File: config.mk
export PLATFORM = ihp-sg13g2
export DESIGN_NAME = csa_resolver_flat
export DESIGN_NICKNAME = d
export VERILOG_FILES = /design/src/rtl/csa_resolver_if.sv /design/src/rtl/csa_resolver.sv /design/src/flat_wrapper.sv
export SDC_FILE = /design/constraint.sdc
export NUM_CORES = 1
export LEC_CHECK = 0
export BUFFER_PORTS_ARGS = -buffer_cell sg13g2_buf_2
export CAP_MARGIN = 20
export CELL_PAD_IN_SITES_DETAIL_PLACEMENT = 0
export CELL_PAD_IN_SITES_GLOBAL_PLACEMENT = 2
export CORE_AREA = 18 18 180 183
export CTS_BUF_LIST = sg13g2_buf_4 sg13g2_buf_8
export DETAILED_ROUTE_END_ITERATION = 12
export DIE_AREA = 0 0 198 201
export GPL_TIMING_DRIVEN = 0
export PLACE_DENSITY = 0.89
export SYNTH_ARGS = -nofsm -noshare
export SYNTH_HDL_FRONTEND = slang
export SYNTH_SLANG_ARGS = --single-unit
File: constraint.sdc
create_clock -name clk -period 1.91 [get_ports clk]
set_input_delay 0.0955 -clock clk [delete_from_list [all_inputs] [get_ports clk]]
set_output_delay 0.0955 -clock clk [all_outputs]
set_load 0.01 [all_outputs]
File: src/rtl/csa_resolver_if.sv
// Handshake bundle for the carry-save resolver: operand pair in, resolved word out.
interface csa_resolver_if #(
    parameter int WIDTH = 32
);
    logic             in_valid;
    logic             in_ready;
    logic [WIDTH-1:0] in_sum;
    logic [WIDTH-1:0] in_carry;
    logic             out_valid;
    logic             out_ready;
    logic [WIDTH-1:0] out_data;
    logic             out_cout;

    modport master (
        output in_valid, in_sum, in_carry, out_ready,
        input  in_ready, out_valid, out_data, out_cout
    );

    modport slave (
        input  in_valid, in_sum, in_carry, out_ready,
        output in_ready, out_valid, out_data, out_cout
    );
endinterface

File: src/rtl/csa_resolver.sv
// Sequential carry-propagate adder: folds a sum/carry row pair into one binary
// word, resolving CHUNK bits per cycle with a running inter-slice carry.
module csa_resolver #(
    parameter int WIDTH = 32,
    parameter int CHUNK = 8
) (
    input  logic           clk,
    input  logic           rst,
    csa_resolver_if.slave  bus
);
    localparam int NCH = (CHUNK > 0) ? WIDTH / CHUNK : 1;
    localparam int KW  = (NCH > 1) ? $clog2(NCH) : 1;

    generate
        if (CHUNK <= 0 || (WIDTH % CHUNK) != 0) begin : g_bad_chunk
            $error("csa_resolver: WIDTH must be a positive multiple of CHUNK");
        end
    endgenerate

    typedef enum logic [1:0] {IDLE, ADD, DONE} state_t;

    state_t                     r_state;
    logic [NCH-1:0][CHUNK-1:0]  r_sum;
    logic [NCH-1:0][CHUNK-1:0]  r_carry;
    logic [NCH-1:0][CHUNK-1:0]  r_res;
    logic [KW-1:0]              r_k;
    logic                       r_c;
    logic                       r_cout;
    logic                       r_in_ready;
    logic                       r_out_valid;
    logic [CHUNK:0]             w_slice;

    // One CHUNK-wide slice plus the carry rippling in from the slice below.
    assign w_slice = {1'b0, r_sum[r_k]} + {1'b0, r_carry[r_k]} + {{CHUNK{1'b0}}, r_c};

    assign bus.in_ready  = r_in_ready;
    assign bus.out_valid = r_out_valid;
    assign bus.out_data  = r_res;
    assign bus.out_cout  = r_cout;

    always_ff @(posedge clk) begin
        if (rst) begin
            r_state     <= IDLE;
            r_sum       <= '0;
            r_carry     <= '0;
            r_res       <= '0;
            r_k         <= '0;
            r_c         <= 1'b0;
            r_cout      <= 1'b0;
            r_in_ready  <= 1'b0;
            r_out_valid <= 1'b0;
        end else begin
            case (r_state)
                IDLE: begin
                    r_in_ready <= 1'b1;
                    if (bus.in_valid && r_in_ready) begin
                        r_sum      <= bus.in_sum;
                        r_carry    <= bus.in_carry;
                        r_k        <= '0;
                        r_c        <= 1'b0;
                        r_in_ready <= 1'b0;
                        r_state    <= ADD;
                    end
                end
                ADD: begin
                    r_res[r_k] <= w_slice[CHUNK-1:0];
                    r_c        <= w_slice[CHUNK];
                    if (r_k == KW'(NCH - 1)) begin
                        r_cout      <= w_slice[CHUNK];
                        r_out_valid <= 1'b1;
                        r_state     <= DONE;
                    end else begin
                        r_k <= r_k + KW'(1);
                    end
                end
                DONE: begin
                    // Result held until taken; IDLE then reopens the input for one cycle minimum.
                    if (bus.out_ready) begin
                        r_out_valid <= 1'b0;
                        r_in_ready  <= 1'b1;
                        r_state     <= IDLE;
                    end
                end
                default: r_state <= IDLE;
            endcase
        end
    end
endmodule

File: src/flat_wrapper.sv
// flat-port wrapper written by rule: the top's interface ports become plain ports
module csa_resolver_flat 
#(
    parameter int WIDTH = 32,
    parameter int CHUNK = 8
)
  (clk, rst, bus_in_valid, bus_in_sum, bus_in_carry, bus_out_ready, bus_in_ready, bus_out_valid, bus_out_data, bus_out_cout);
  csa_resolver_if #(.WIDTH(WIDTH)) bus_i ();
  input  logic clk;
  input  logic rst;
  input wire logic [$bits(bus_i.in_valid)-1:0] bus_in_valid;
  input wire logic [$bits(bus_i.in_sum)-1:0] bus_in_sum;
  input wire logic [$bits(bus_i.in_carry)-1:0] bus_in_carry;
  input wire logic [$bits(bus_i.out_ready)-1:0] bus_out_ready;
  output wire logic [$bits(bus_i.in_ready)-1:0] bus_in_ready;
  output wire logic [$bits(bus_i.out_valid)-1:0] bus_out_valid;
  output wire logic [$bits(bus_i.out_data)-1:0] bus_out_data;
  output wire logic [$bits(bus_i.out_cout)-1:0] bus_out_cout;
  assign bus_i.in_valid = bus_in_valid;
  assign bus_i.in_sum = bus_in_sum;
  assign bus_i.in_carry = bus_in_carry;
  assign bus_i.out_ready = bus_out_ready;
  assign bus_in_ready = bus_i.in_ready;
  assign bus_out_valid = bus_i.out_valid;
  assign bus_out_data = bus_i.out_data;
  assign bus_out_cout = bus_i.out_cout;
  csa_resolver #(.WIDTH(WIDTH), .CHUNK(CHUNK)) u_core (.clk(clk), .rst(rst), .bus(bus_i));
endmodule
==> results of run 1 <==
-- registers in the layout, summed over array words and instances, names as in the netlist --
| signal | cells |
|---|---|
| u_core.bus.out_data | 32 |
| u_core.r_c | 1 |
| u_core.r_state | 2 |
| u_core.r_carry | 32 |
| u_core.bus.in_ready | 1 |
| u_core.r_sum | 32 |
| u_core.bus.out_valid | 1 |
| u_core.r_k | 2 |
| u_core.bus.out_cout | 1 |
-- cells by family (layout without fill, tap and decap cells) --
| logic type | Yosys count | after routing |
|---|---|---|
| simple gates | 255 | 255 |
| xor+xnor | 13 | 13 |
| flops | 104 | 104 |
| buf+inv | 52 | 236 |
| other cells | 1 | 104 |
| compound gates | 130 | 130 |
| mux | 20 | 20 |
-- area by class of cell --
| class | instances | area (um^2) | share of cell area (%) |
|---|---|---|---|
| Clock buffer | 17 | 401 | 3.23 |
| Clock inverter | 8 | 43.5 | 0.351 |
| Tie cell | 104 | 755 | 6.09 |
| Sequential cell | 104 | 5100 | 41.1 |
| Buffer | 45 | 512 | 4.13 |
| Inverter | 7 | 38.1 | 0.307 |
| Multi-Input combinational cell | 418 | 4110 | 33.2 |
| Timing Repair Buffer | 159 | 1440 | 11.6 |
-- power breakdown --
group,switching [mW],internal [mW]
clock,0.545,0.662
sequential,0.0271,3.05
combinational,0.243,0.205
-- cells in the final DEF (no fill, tap or decap) --
cell type,n
a22oi_1,1
buf_8,26
buf_1,83
xnor2_1,7
nor3_1,9
xor2_1,6
dfrbpq_1,103
buf_2,107
a21oi_2,2
mux4_1,16
dfrbpq_2,1
or3_1,4
inv_1,15
or2_1,2
nand2b_1,11
nand3b_1,4
nand3_1,15
and2_1,5
nand2_1,176
dlygate4sd3_1,1
tiehi,104
nor2b_1,3
buf_16,3
nor3_2,1
and3_1,1
buf_4,1
a21oi_1,91
nor2_1,22
a221oi_1,4
mux2_1,4
o21ai_1,24
a21o_1,8
nand4_1,2
-- layer usage --
layer	track usage, %	routed length [um]	vias up
Metal2	19.4	11900	2109
Metal5	0	0	-
Metal3	12.7	10100	87
Metal4	0.215	569	0
Metal1	-	-	2506
-- critical path, stage by stage, from the launching register on --
cell and delay, ns:
dfrbpq_2 0.20, buf_16 0.09, buf_16 0.07, buf_8 0.10, mux4_1 0.27, a221oi_1 0.15, buf_2 0.14, a21oi_1 0.07
a221oi_1 0.20, buf_2 0.16, mux2_1 0.18, o21ai_1 0.04
-- stage by stage --
step | setup WS (ns) | power, mW | setup TNS, ns | utilization (%)
after floorplan | 0.351 | 3.36 | 0 | -
after global placement | 0.0452 | 3.49 | 0 | 43.4
after detailed placement | -0.498 | 3.53 | -6.91 | 44.4
after CTS | -0.0233 | 4.75 | -0.0233 | 46.6
after global routing | -0.00398 | 4.89 | -0.00398 | 47.2
final | 0.113 | 4.73 | 0 | 47.2
-- what timing repair did --
action	CTS	global route
pin swaps	3	6
gates resized for setup	9	9
hold buffers	0	1
setup buffers	12	9
hold endpoints to repair	0	1
setup endpoints to repair	24	16
gates cloned	0	0
-- worst max-delay path by stage --
stage,startpoint,to
floorplan,u_core.r_k[0]$_SDFFE_PP0P_,u_core.bus.out_data[5]$_SDFFE_PP0P_
global placement,u_core.r_k[0]$_SDFFE_PP0P_,u_core.bus.out_data[20]$_SDFFE_PP0P_
detailed placement,u_core.r_k[0]$_SDFFE_PP0P_,u_core.bus.out_data[31]$_SDFFE_PP0P_
CTS,u_core.r_k[1]$_SDFFE_PP0P_,u_core.bus.out_data[31]$_SDFFE_PP0P_
global route,u_core.r_k[0]$_SDFFE_PP0P_,u_core.bus.out_data[5]$_SDFFE_PP0P_
finish,u_core.r_k[0]$_SDFFE_PP0P_,u_core.bus.out_data[5]$_SDFFE_PP0P_
==> summary.txt, run 1 <==
CTS
  • Worst-skew pair later-pin latency: 0.24 ns
  • Max Buffers Root-to-Sink: 2
  • H-Tree Depth: 4
  • CTS tree: built
  • Clock slew at reported path FFs: 0.03 ns
  • CTS sink cnt: 104
  • CTS root buf: buf_8
  • Total CTS buffers: 17

GRT
  • Initial antenna violation count: 0
  • Vias in the first global route: 5037
  • GRT Total Usage: 7.87%
  • Global-route wire length before repair: 34600 um
  • Largest net degree at the start of global routing: 17
  • GRT overflow: 0

Floorplanning
  • Top Ports: around 100
  • Die Span X: between 150 and 200 um
  • Initial Util: 37.1%
  • Die area: 39800 um^2
  • Well Taps: 0
  • Core area: 26300 um^2
  • Die H: 201 um
  • Num rows: 43

STA
  • Worst Skew: 0.00799 ns
  • Final Setup Violations: 0
  • Worst-margin pin slew: ~0.4 ns
  • Unrepaired setup endpoints after global routing: true
  • Worst hold slack: 0.0231 ns
  • Final-report hold violation count: 0
  • Max-slew violation count: 0
  • Post-layout min period: between 1.5 and 2 ns
  • Fin crit share: 94.1%
  • Max Clk Rate: 556 MHz
  • Slew HR: 84.5%
  • Max-fanout violation count: 1

Yosys
  • Complex-gate fraction of the synthesized area: 12.7%
  • Top cells by area, synth: dfrbpq_1 52%, nand2_1 13%, a21oi_1 8.6%, mux4_1 6.3%, buf_1 2.7%
  • Area of the mapped netlist: 9750 um^2
  • Largest family of logic cells by synthesized area: simple AND/OR/NAND/NOR gates
  • Synth warn: 1
  • Post-synthesis simple-gate area fraction: between 20% and 30%
  • Fraction of synthesized area in multiplexers: 7.00%
  • Post-synth cell types: 29
  • Most instantiated library cell after synthesis: nand2_1
  • Ys flop type: dfrbpq_1
  • Synthesized flop and latch total: 104
  • Xor/xnor share of the synthesized area: 1.94%
  • Mean Syn Cell Area: 17.0 um^2
  • Most common library cells after synthesis: 176 x nand2_1, 104 x dfrbpq_1, 92 x a21oi_1
  • Area leader, netlist: dfrbpq_1
  • Seq/Total Area, Yosys: 52.3%
  • Top-area cell type share of the netlist area: 52.3%
  • Synthesized instance count: 575

Place
  • I/O Buffers: about 100
  • Dpl hpwl: 18300 um
  • Post-Place Cells: between 800 and 900
  • Dpl cell area: 11700 um^2
  • Gpl congestion: ~0.52

Finish
  • Post-route cell area: 12400 um^2
  • Finished Layout Cells: 862
  • FILL cells: 1602
  • Ant diodes: 0
  • Fraction of layout cells with a size suffix above 1: 16.4%
  • Final nets: a little over 900
  • Synthesis-to-finish area growth: 27.2%

Drt
  • Routed vias/inst: 5.45
  • DRT Pass-1 Iters: 4
  • Avg WL per Cell: around 26 um
  • Via Count: between 4k and 5k
  • Drt drc: 0
  • WL final: 22600 um
  • Detail Route Antenna Nets: 0
  • Number of DRC markers in iteration 0: 197

Power
  • Worst VDD drop: 8510 uV
  • Pleak: 919 nW
  • PD cells: 381 nW/um^2

Status
  • Status: finished, violations left
  • Failing checks: fanout limit

Worst hold path
  • HP Class: in -> reg
  • HP Start: bus_in_carry[29]
  • Hold depth: 3
  • Hold endpoint: u_core.r_carry[29]$_SDFFE_PP0P_

Setup path
  • Crit path DAT: 1.91 ns
  • Critical path type: reg -> reg
  • CP max FO: 8
  • Critical Path RT: 2.02 ns
  • Path depth of the worst reg2reg path: 11
  • R2r startpoint: u_core.r_k[0]$_SDFFE_PP0P_
  • Reg2reg end: u_core.bus.out_data[5]$_SDFFE_PP0P_
  • Critical Path End Type: flip-flop
  • Reg2Reg Setup Slack: 0.11 ns
  • Startpoint Class: flip-flop

Flow run
  • Max cap viols: 0
(Power assumes the default switching activity.)
==> run 2: changes to the inputs <==
ABC_CLOCK_PERIOD_IN_PS = 1910   (was default)
RECOVER_POWER = 25   (was default)
==> run 2 against run 1 <==
Against the previous run: critical path depth is the same; design area shrank 0.48%; global-route usage is the same; via count grew 0.47%; sequential cell count is the same; largest cell class unchanged; the run still ends with fanout limit unresolved; clock power is essentially flat; sequential share of layout area grew 0.20 points; non-clock buffer count is the same; count of clock-buffer cells in the layout is the same; worst hold slack gained 0.0017 ns.
==> summary.txt, run 2 (same netlist as run 1, synthesis figures left out) <==
Setup path
  • Crit-path max cell delay: 0.26 ns (about the same)
  • Startpoint Class: flip-flop
  • CP max FO: 8 (unchanged)
  • Critical path type: reg -> reg
  • R2r startpoint: u_core.r_k[0]$_SDFFE_PP0P_
  • Critical Path RT: 2.02 ns (about the same)
  • Reg2reg end: u_core.bus.out_data[5]$_SDFFE_PP0P_
  • Crit path max-delay cell type: mux4_1
  • Crit path DAT: 1.91 ns (about the same)
  • CP top delay family: buffers and inverters
  • Critical Path End Type: flip-flop
  • WP buf/inv: 5 (unchanged)
  • Path depth of the worst reg2reg path: 11 (unchanged)
  • Worst-path cell chain: buf_16 -> buf_16 -> buf_8 -> mux4_1 -> a221oi_1 -> buf_2 -> a21oi_1 -> a221oi_1 -> buf_2 -> mux2_1 -> o21ai_1
  • Reg2Reg Setup Slack: 0.12 ns (about the same)

GRT
  • Largest net degree at the start of global routing: 17 (unchanged)
  • GRT overflow: 0 (unchanged)
  • Vias in the first global route: 5037 (unchanged)
  • Global-route wire length before repair: 34600 um (unchanged)
  • Initial antenna violation count: 0 (unchanged)
  • GRT Total Usage: 7.87% (unchanged)

CTS
  • Max Buffers Root-to-Sink: 2 (unchanged)
  • Clock slew at reported path FFs: 0.03 ns (about the same)
  • Total CTS buffers: 17 (unchanged)
  • Worst-skew pair later-pin latency: 0.24 ns (about the same)
  • H-Tree Depth: 4 (unchanged)
  • CTS tree: built
  • CTS sink cnt: 104 (unchanged)
  • CTS root buf: buf_8

STA
  • Worst Skew: 0.00781 ns (-0.000178 ns)
  • Worst hold slack: 0.0248 ns (+0.00169 ns)
  • Final-report hold violation count: 0 (unchanged)
  • Fin crit share: 93.9% (-0.17 points)
  • Slew HR: 84.7% (+0.25 points)
  • Max-slew violation count: 0 (unchanged)
  • Max-fanout violation count: 1 (unchanged)
  • Max Clk Rate: 557 MHz (+0.18%)
  • Final Setup Violations: 0 (unchanged)
  • Unrepaired setup endpoints after global routing: true
  • Post-layout min period: 1.79 ns (-0.00316 ns)
  • Worst-margin pin slew: 0.383 ns (-0.00621 ns)

Drt
  • Routed vias/inst: 5.48 (+0.47%)
  • WL final: 22600 um (-0.34%)
  • Avg WL per Cell: 26.2 um (-0.34%)
  • Drt drc: 0 (unchanged)
  • Detail Route Antenna Nets: 0 (unchanged)
  • Via Count: 4724 (+0.47%)
  • Number of DRC markers in iteration 0: 216 (+9.6%)
  • DRT Pass-1 Iters: 4 (unchanged)

Finish
  • Ant diodes: 0 (unchanged)
  • Fraction of layout cells with a size suffix above 1: 12.5% (-3.8 points)
  • Commonest cells after routing, fill and taps aside: 176 x nand2_1, 116 x buf_1, 104 x tiehi
  • Post-Route Utilization: 46.9% (-0.23 points)
  • FILL cells: 1612 (+0.62%)
  • Register area: 5100 um^2 (unchanged)
  • Synthesis-to-finish area growth: 26.6%
  • Commonest non-fill, non-tap cell in the layout: nand2_1
  • Multi-input logic area: 4110 um^2 (unchanged)
  • Final nets: 924 (unchanged)

Worst hold path
  • HP Start: bus_in_carry[29]
  • HP Class: in -> reg
  • Hold endpoint: u_core.r_carry[29]$_SDFFE_PP0P_
  • Hold depth: 3 (unchanged)

Floorplanning
  • Well Taps: 0 (unchanged)
  • Core area: 26300 um^2 (unchanged)
  • Num rows: 43 (unchanged)
  • Die Span X: 198 um (unchanged)
  • Die area: 39800 um^2 (unchanged)
  • Top Ports: 103 (unchanged)
  • Die H: 201 um (unchanged)
  • Initial Util: 37.1% (unchanged)

Status
  • Status: finished, violations left
  • Failing checks: fanout limit

Flow run
  • Max cap viols: 0 (unchanged)

Place
  • I/O Buffers: 102 (unchanged)
  • Dpl hpwl: 18300 um (unchanged)
  • Gpl congestion: 0.525 (unchanged)

Power
  • Worst VDD drop: 5120 uV (-40%)
  • Total Power: 4.72 mW (-0.12%)
  • PD cells: 383 nW/um^2 (+0.36%)
  • Pleak: 919 nW (about the same)
## run 2: cell types whose count changed in the layout (fill, tap and decap cells not counted)
| cell | before | now |
|---|---|---|
| buf_1 | 83 | 116 |
| buf_2 | 107 | 74 |
## run 2: layout make-up
class	count	area share, %
inverter	7	0.309
tie	104	6.12
clock inverter	8	0.353
timing repair buffer	159	11.2
multi-input combinational	418	33.3
buffer	45	4.15
sequential	104	41.3
clock buffer	17	3.25
## run 2: how the worst max path moves through the flow
| stage | from | end | slack (ns) | depth (start not counted) |
|---|---|---|---|---|
| after floorplan | u_core.r_k[0]$_SDFFE_PP0P_ | u_core.bus.out_data[5]$_SDFFE_PP0P_ | 0.35 | 10 |
| after global placement | u_core.r_k[0]$_SDFFE_PP0P_ | u_core.bus.out_data[20]$_SDFFE_PP0P_ | 0.05 | 10 |
| after detailed placement | u_core.r_k[0]$_SDFFE_PP0P_ | u_core.bus.out_data[31]$_SDFFE_PP0P_ | -0.50 | 12 |
| after CTS | u_core.r_k[1]$_SDFFE_PP0P_ | u_core.bus.out_data[31]$_SDFFE_PP0P_ | -0.02 | 13 |
| after global routing | u_core.r_k[0]$_SDFFE_PP0P_ | u_core.bus.out_data[5]$_SDFFE_PP0P_ | -0.004 | 11 |
| final | u_core.r_k[0]$_SDFFE_PP0P_ | u_core.bus.out_data[5]$_SDFFE_PP0P_ | 0.12 | 11 |
## run 2: what timing repair did
action,CTS,global route
hold endpoints to repair,0,1
setup endpoints to repair,24,16
setup buffers,12,9
hold buffers,0,1
resized for setup,9,9
pin swaps,3,6
## run 2: worst register-to-register path: stages (launching register included)
cell      delay (ns)
dfrbpq_2        0.20
buf_16          0.09
buf_16          0.07
buf_8           0.10
mux4_1          0.26
a221oi_1        0.15
buf_2           0.14
a21oi_1         0.07
a221oi_1        0.20
buf_2           0.16
mux2_1          0.18
o21ai_1         0.04
## run 2: where the power goes
group / internal [mW] / switching [mW]
Clock: 0.662 / 0.541
Sequential: 3.05 / 0.0270
Combinational: 0.203 / 0.243
Total: 3.91 / 0.811
## run 2: per-stage QoR
stage / setup WS [ns] / cells / setup TNS, ns / cell area [um^2]
5_1_grt: -0.00398 / 862 / -0.00398 / 12300
3_5_place_dp: -0.498 / 815 / -6.91 / 11700
4_1_cts: -0.0233 / 852 / -0.0233 / 12300
2_1_floorplan: 0.351 / 678 / 0 / 10500
6_report: 0.116 / 862 / 0 / 12300
3_3_place_gp: 0.0452 / 780 / 0 / 11400
## run 2: metal layers
metal   vias up  wire length [um]  track usage (%)
Metal1     2506                 -                -
Metal2     2113             11800             19.4
Metal3      105             10100             12.7
Metal4        0               707            0.215
Metal5        -                 0                0
==> run 3: changes to the inputs <==
MAX_ROUTING_LAYER = Metal4   (was default)
PLACE_DENSITY = default   (was 0.89)
PLACE_DENSITY_LB_ADDON = 0.12   (was default)
==> run 3 against run 2 <==
Against the previous run: sequential power is essentially flat; count of clock-buffer cells in the layout is the same; clock skew shrank 0.0013 ns; worst hold slack gained 0.0032 ns; setup slack gained 0.0064 ns; the run still ends with fanout limit unresolved; largest power group unchanged.
==> summary.txt, run 3 (same netlist as run 1, synthesis figures left out) <==
Power
  • Switch Pwr: 824 uW (+1.7%)
  • Sw Ratio: 17.4% (+0.25 points)
  • Worst VDD drop: 16600 uV (+220%)
  • Clock power frac: 25.7% (+0.2 points)
  • Pleak: 916 nW (-0.34%)
  • PD cells: 385 nW/um^2 (+0.46%)
  • Combinational power share: 9.4% (about the same)
  • Internal: 3.91 mW (about the same)
  • Reg power frac: 64.9% (-0.2 points)

STA
  • Worst-margin pin slew: 0.352 ns (-0.0301 ns)
  • Max Clk Rate: 559 MHz (+0.36%)
  • Final Setup Violations: 0 (unchanged)
  • Post-layout min period: 1.79 ns (-0.00645 ns)
  • Final WS setup: 0.123 ns (+0.00645 ns)
  • Worst Skew: 0.00651 ns (-0.00131 ns)
  • Max-slew violation count: 0 (unchanged)
  • Fin crit share: 93.6% (-0.34 points)
  • Final-report hold violation count: 0 (unchanged)
  • Setup_tns: 0 ns (unchanged)
  • Slew HR: 85.9% (+1.2 points)
  • Max-fanout violation count: 1 (unchanged)

GRT
  • Metal3 Usage GRT: 12.9% (+0.18 points)
  • Vias in the first global route: 4934 (-2.0%)
  • GRT overflow: 0 (unchanged)
  • Global-route wire length before repair: 34100 um (-1.4%)
  • Initial antenna violation count: 0 (unchanged)
  • Largest net degree at the start of global routing: 17 (unchanged)
  • GRT Total Usage: 10.9% (+3.0 points)
  • Metal4 GRT Util: 0.204% (-0.011 points)
  • Grt peak-use layer: Metal2
  • Routing usage on Metal2: 19.0% (-0.33 points)

Setup path
  • Critical Path Source: u_core.r_k[0]$_SDFFE_PP0P_
  • Path depth of the worst reg2reg path: 13 (+2)
  • CP endpoint: u_core.bus.out_data[14]$_SDFFE_PP0P_
  • Reg2reg end: u_core.bus.out_data[14]$_SDFFE_PP0P_
  • Critical Path RT: 2.02 ns (about the same)
  • R2r startpoint: u_core.r_k[0]$_SDFFE_PP0P_
  • CP max FO: 8 (unchanged)
  • Critical Path End Type: flip-flop
  • Reg2Reg Setup Slack: 0.12 ns (about the same)
  • Startpoint Class: flip-flop
  • Critical path type: reg -> reg
  • Crit path DAT: 1.89 ns (-0.02 ns)

CTS
  • Total CTS buffers: 17 (unchanged)
  • CTS tree: built
  • CTS root buf: buf_8
  • Max Buffers Root-to-Sink: 2 (unchanged)
  • CTS sink cnt: 104 (unchanged)
  • Worst-skew pair later-pin latency: 0.24 ns (about the same)
  • H-Tree Depth: 4 (unchanged)
  • Clock slew at reported path FFs: 0.04 ns (about the same)

Floorplanning
  • Initial Util: 37.1% (unchanged)
  • Core area: 26300 um^2 (unchanged)
  • Num rows: 43 (unchanged)
  • Die Span X: 198 um (unchanged)
  • Die H: 201 um (unchanged)
  • Die area: 39800 um^2 (unchanged)
  • Top Ports: 103 (unchanged)
  • Well Taps: 0 (unchanged)

Drt
  • Routed vias/inst: 5.27 (-3.8%)
  • Drt drc: 0 (unchanged)
  • DRT Pass-1 Iters: 4 (unchanged)
  • Detail Route Antenna Nets: 0 (unchanged)
  • WL final: 22900 um (+1.5%)
  • Number of DRC markers in iteration 0: 144 (-33%)
  • Avg WL per Cell: 26.7 um (+1.9%)
  • Via Count: 4530 (-4.1%)

Finish
  • Synthesis-to-finish area growth: 26.3%
  • Ant diodes: 0 (unchanged)
  • Commonest non-fill, non-tap cell in the layout: nand2_1
  • Post-route cell area: 12300 um^2 (-0.21%)
  • Commonest cells after routing, fill and taps aside: 176 x nand2_1, 112 x buf_1, 104 x tiehi
  • Finished Layout Cells: 859 (-0.35%)
  • Final nets: 921 (-0.32%)
  • Fraction of layout cells with a size suffix above 1: 12.6% (+0.044 points)

Status
  • Failing checks: fanout limit
  • Status: finished, violations left

Flow run
  • Max cap viols: 0 (unchanged)

Place
  • Setup WS pre-CTS: -0.460 ns (+0.0378 ns)
  • Dpl hpwl: 18500 um (+1.2%)
  • Gpl congestion: 0.637 (+21%)
  • Dpl cell area: 11700 um^2 (unchanged)
  • I/O Buffers: 102 (unchanged)
  • Post-Place Cells: 815 (unchanged)

Worst hold path
  • HP Class: in -> reg
==> run 3: changes by cell type in the layout (fill, tap and decap cells not counted), sizes merged <==
cell and change:
buf -3
==> run 3: per-layer routing <==
layer	up-vias	wire length (um)
Metal5	-	0
Metal4	0	513
Metal3	57	10300
Metal2	1971	12100
Metal1	2502	-
==> run 3: how the worst min path moves through the flow <==
stage	slack, ns	depth (start not counted)	from	to
after floorplan	0.20	2	bus_in_carry[0]	u_core.r_carry[0]$_SDFFE_PP0P_
after global placement	0.27	3	bus_in_carry[2]	u_core.r_carry[2]$_SDFFE_PP0P_
after detailed placement	0.27	3	bus_in_carry[13]	u_core.r_carry[13]$_SDFFE_PP0P_
after CTS	0.005	3	bus_in_carry[13]	u_core.r_carry[13]$_SDFFE_PP0P_
after global routing	0.004	3	bus_in_carry[26]	u_core.r_carry[26]$_SDFFE_PP0P_
final	0.03	3	bus_in_carry[28]	u_core.r_carry[28]$_SDFFE_PP0P_
==> run 3: power groups by stage <==
stage	clock network, mW	logic (mW)	registers, mW
floorplan	0	0.262	3.09
global placement	0	0.395	3.10
detailed placement	0	0.424	3.10
CTS	1.25	0.439	3.07
global route	1.32	0.494	3.08
finish	1.22	0.445	3.07
==> run 3: worst max-delay path, stage by stage, from the launching register on <==
cell      delay, ns
dfrbpq_2       0.20
buf_16         0.09
buf_16         0.08
buf_16         0.08
mux4_1         0.28
xor2_1         0.13
buf_2          0.09
buf_4          0.11
nand2_1        0.05
a221oi_1       0.13
o21ai_1        0.12
buf_4          0.10
a21o_1         0.11
a21oi_1        0.07
==> run 3: layout make-up <==
class | instances | area, um^2
clock buffer | 17 | 401
fill | 1642 | 14000
sequential | 104 | 5100
clock inverter | 8 | 43.5
timing repair buffer | 156 | 1360
tie | 104 | 755
inverter | 7 | 38.1
buffer | 45 | 512
multi-input combinational | 418 | 4110
==> run 3: repair_timing <==
item                                    CTS  global route
endpoints found under the setup margin   33            18
endpoints found under the hold margin     0             1
pin swaps                                 2             6
gates resized for setup                   9             7
hold buffers                              0             1
setup buffers                            11             7
==> run 3: per-stage QoR <==
stage	power, mW	hold slack, ns	utilization [%]
CTS	4.76	0.00515	46.6
global route	4.89	0.00400	46.8
global placement	3.50	0.267	43.4
floorplan	3.36	0.201	-
detailed placement	3.53	0.269	44.4
finish	4.73	0.0280	46.8
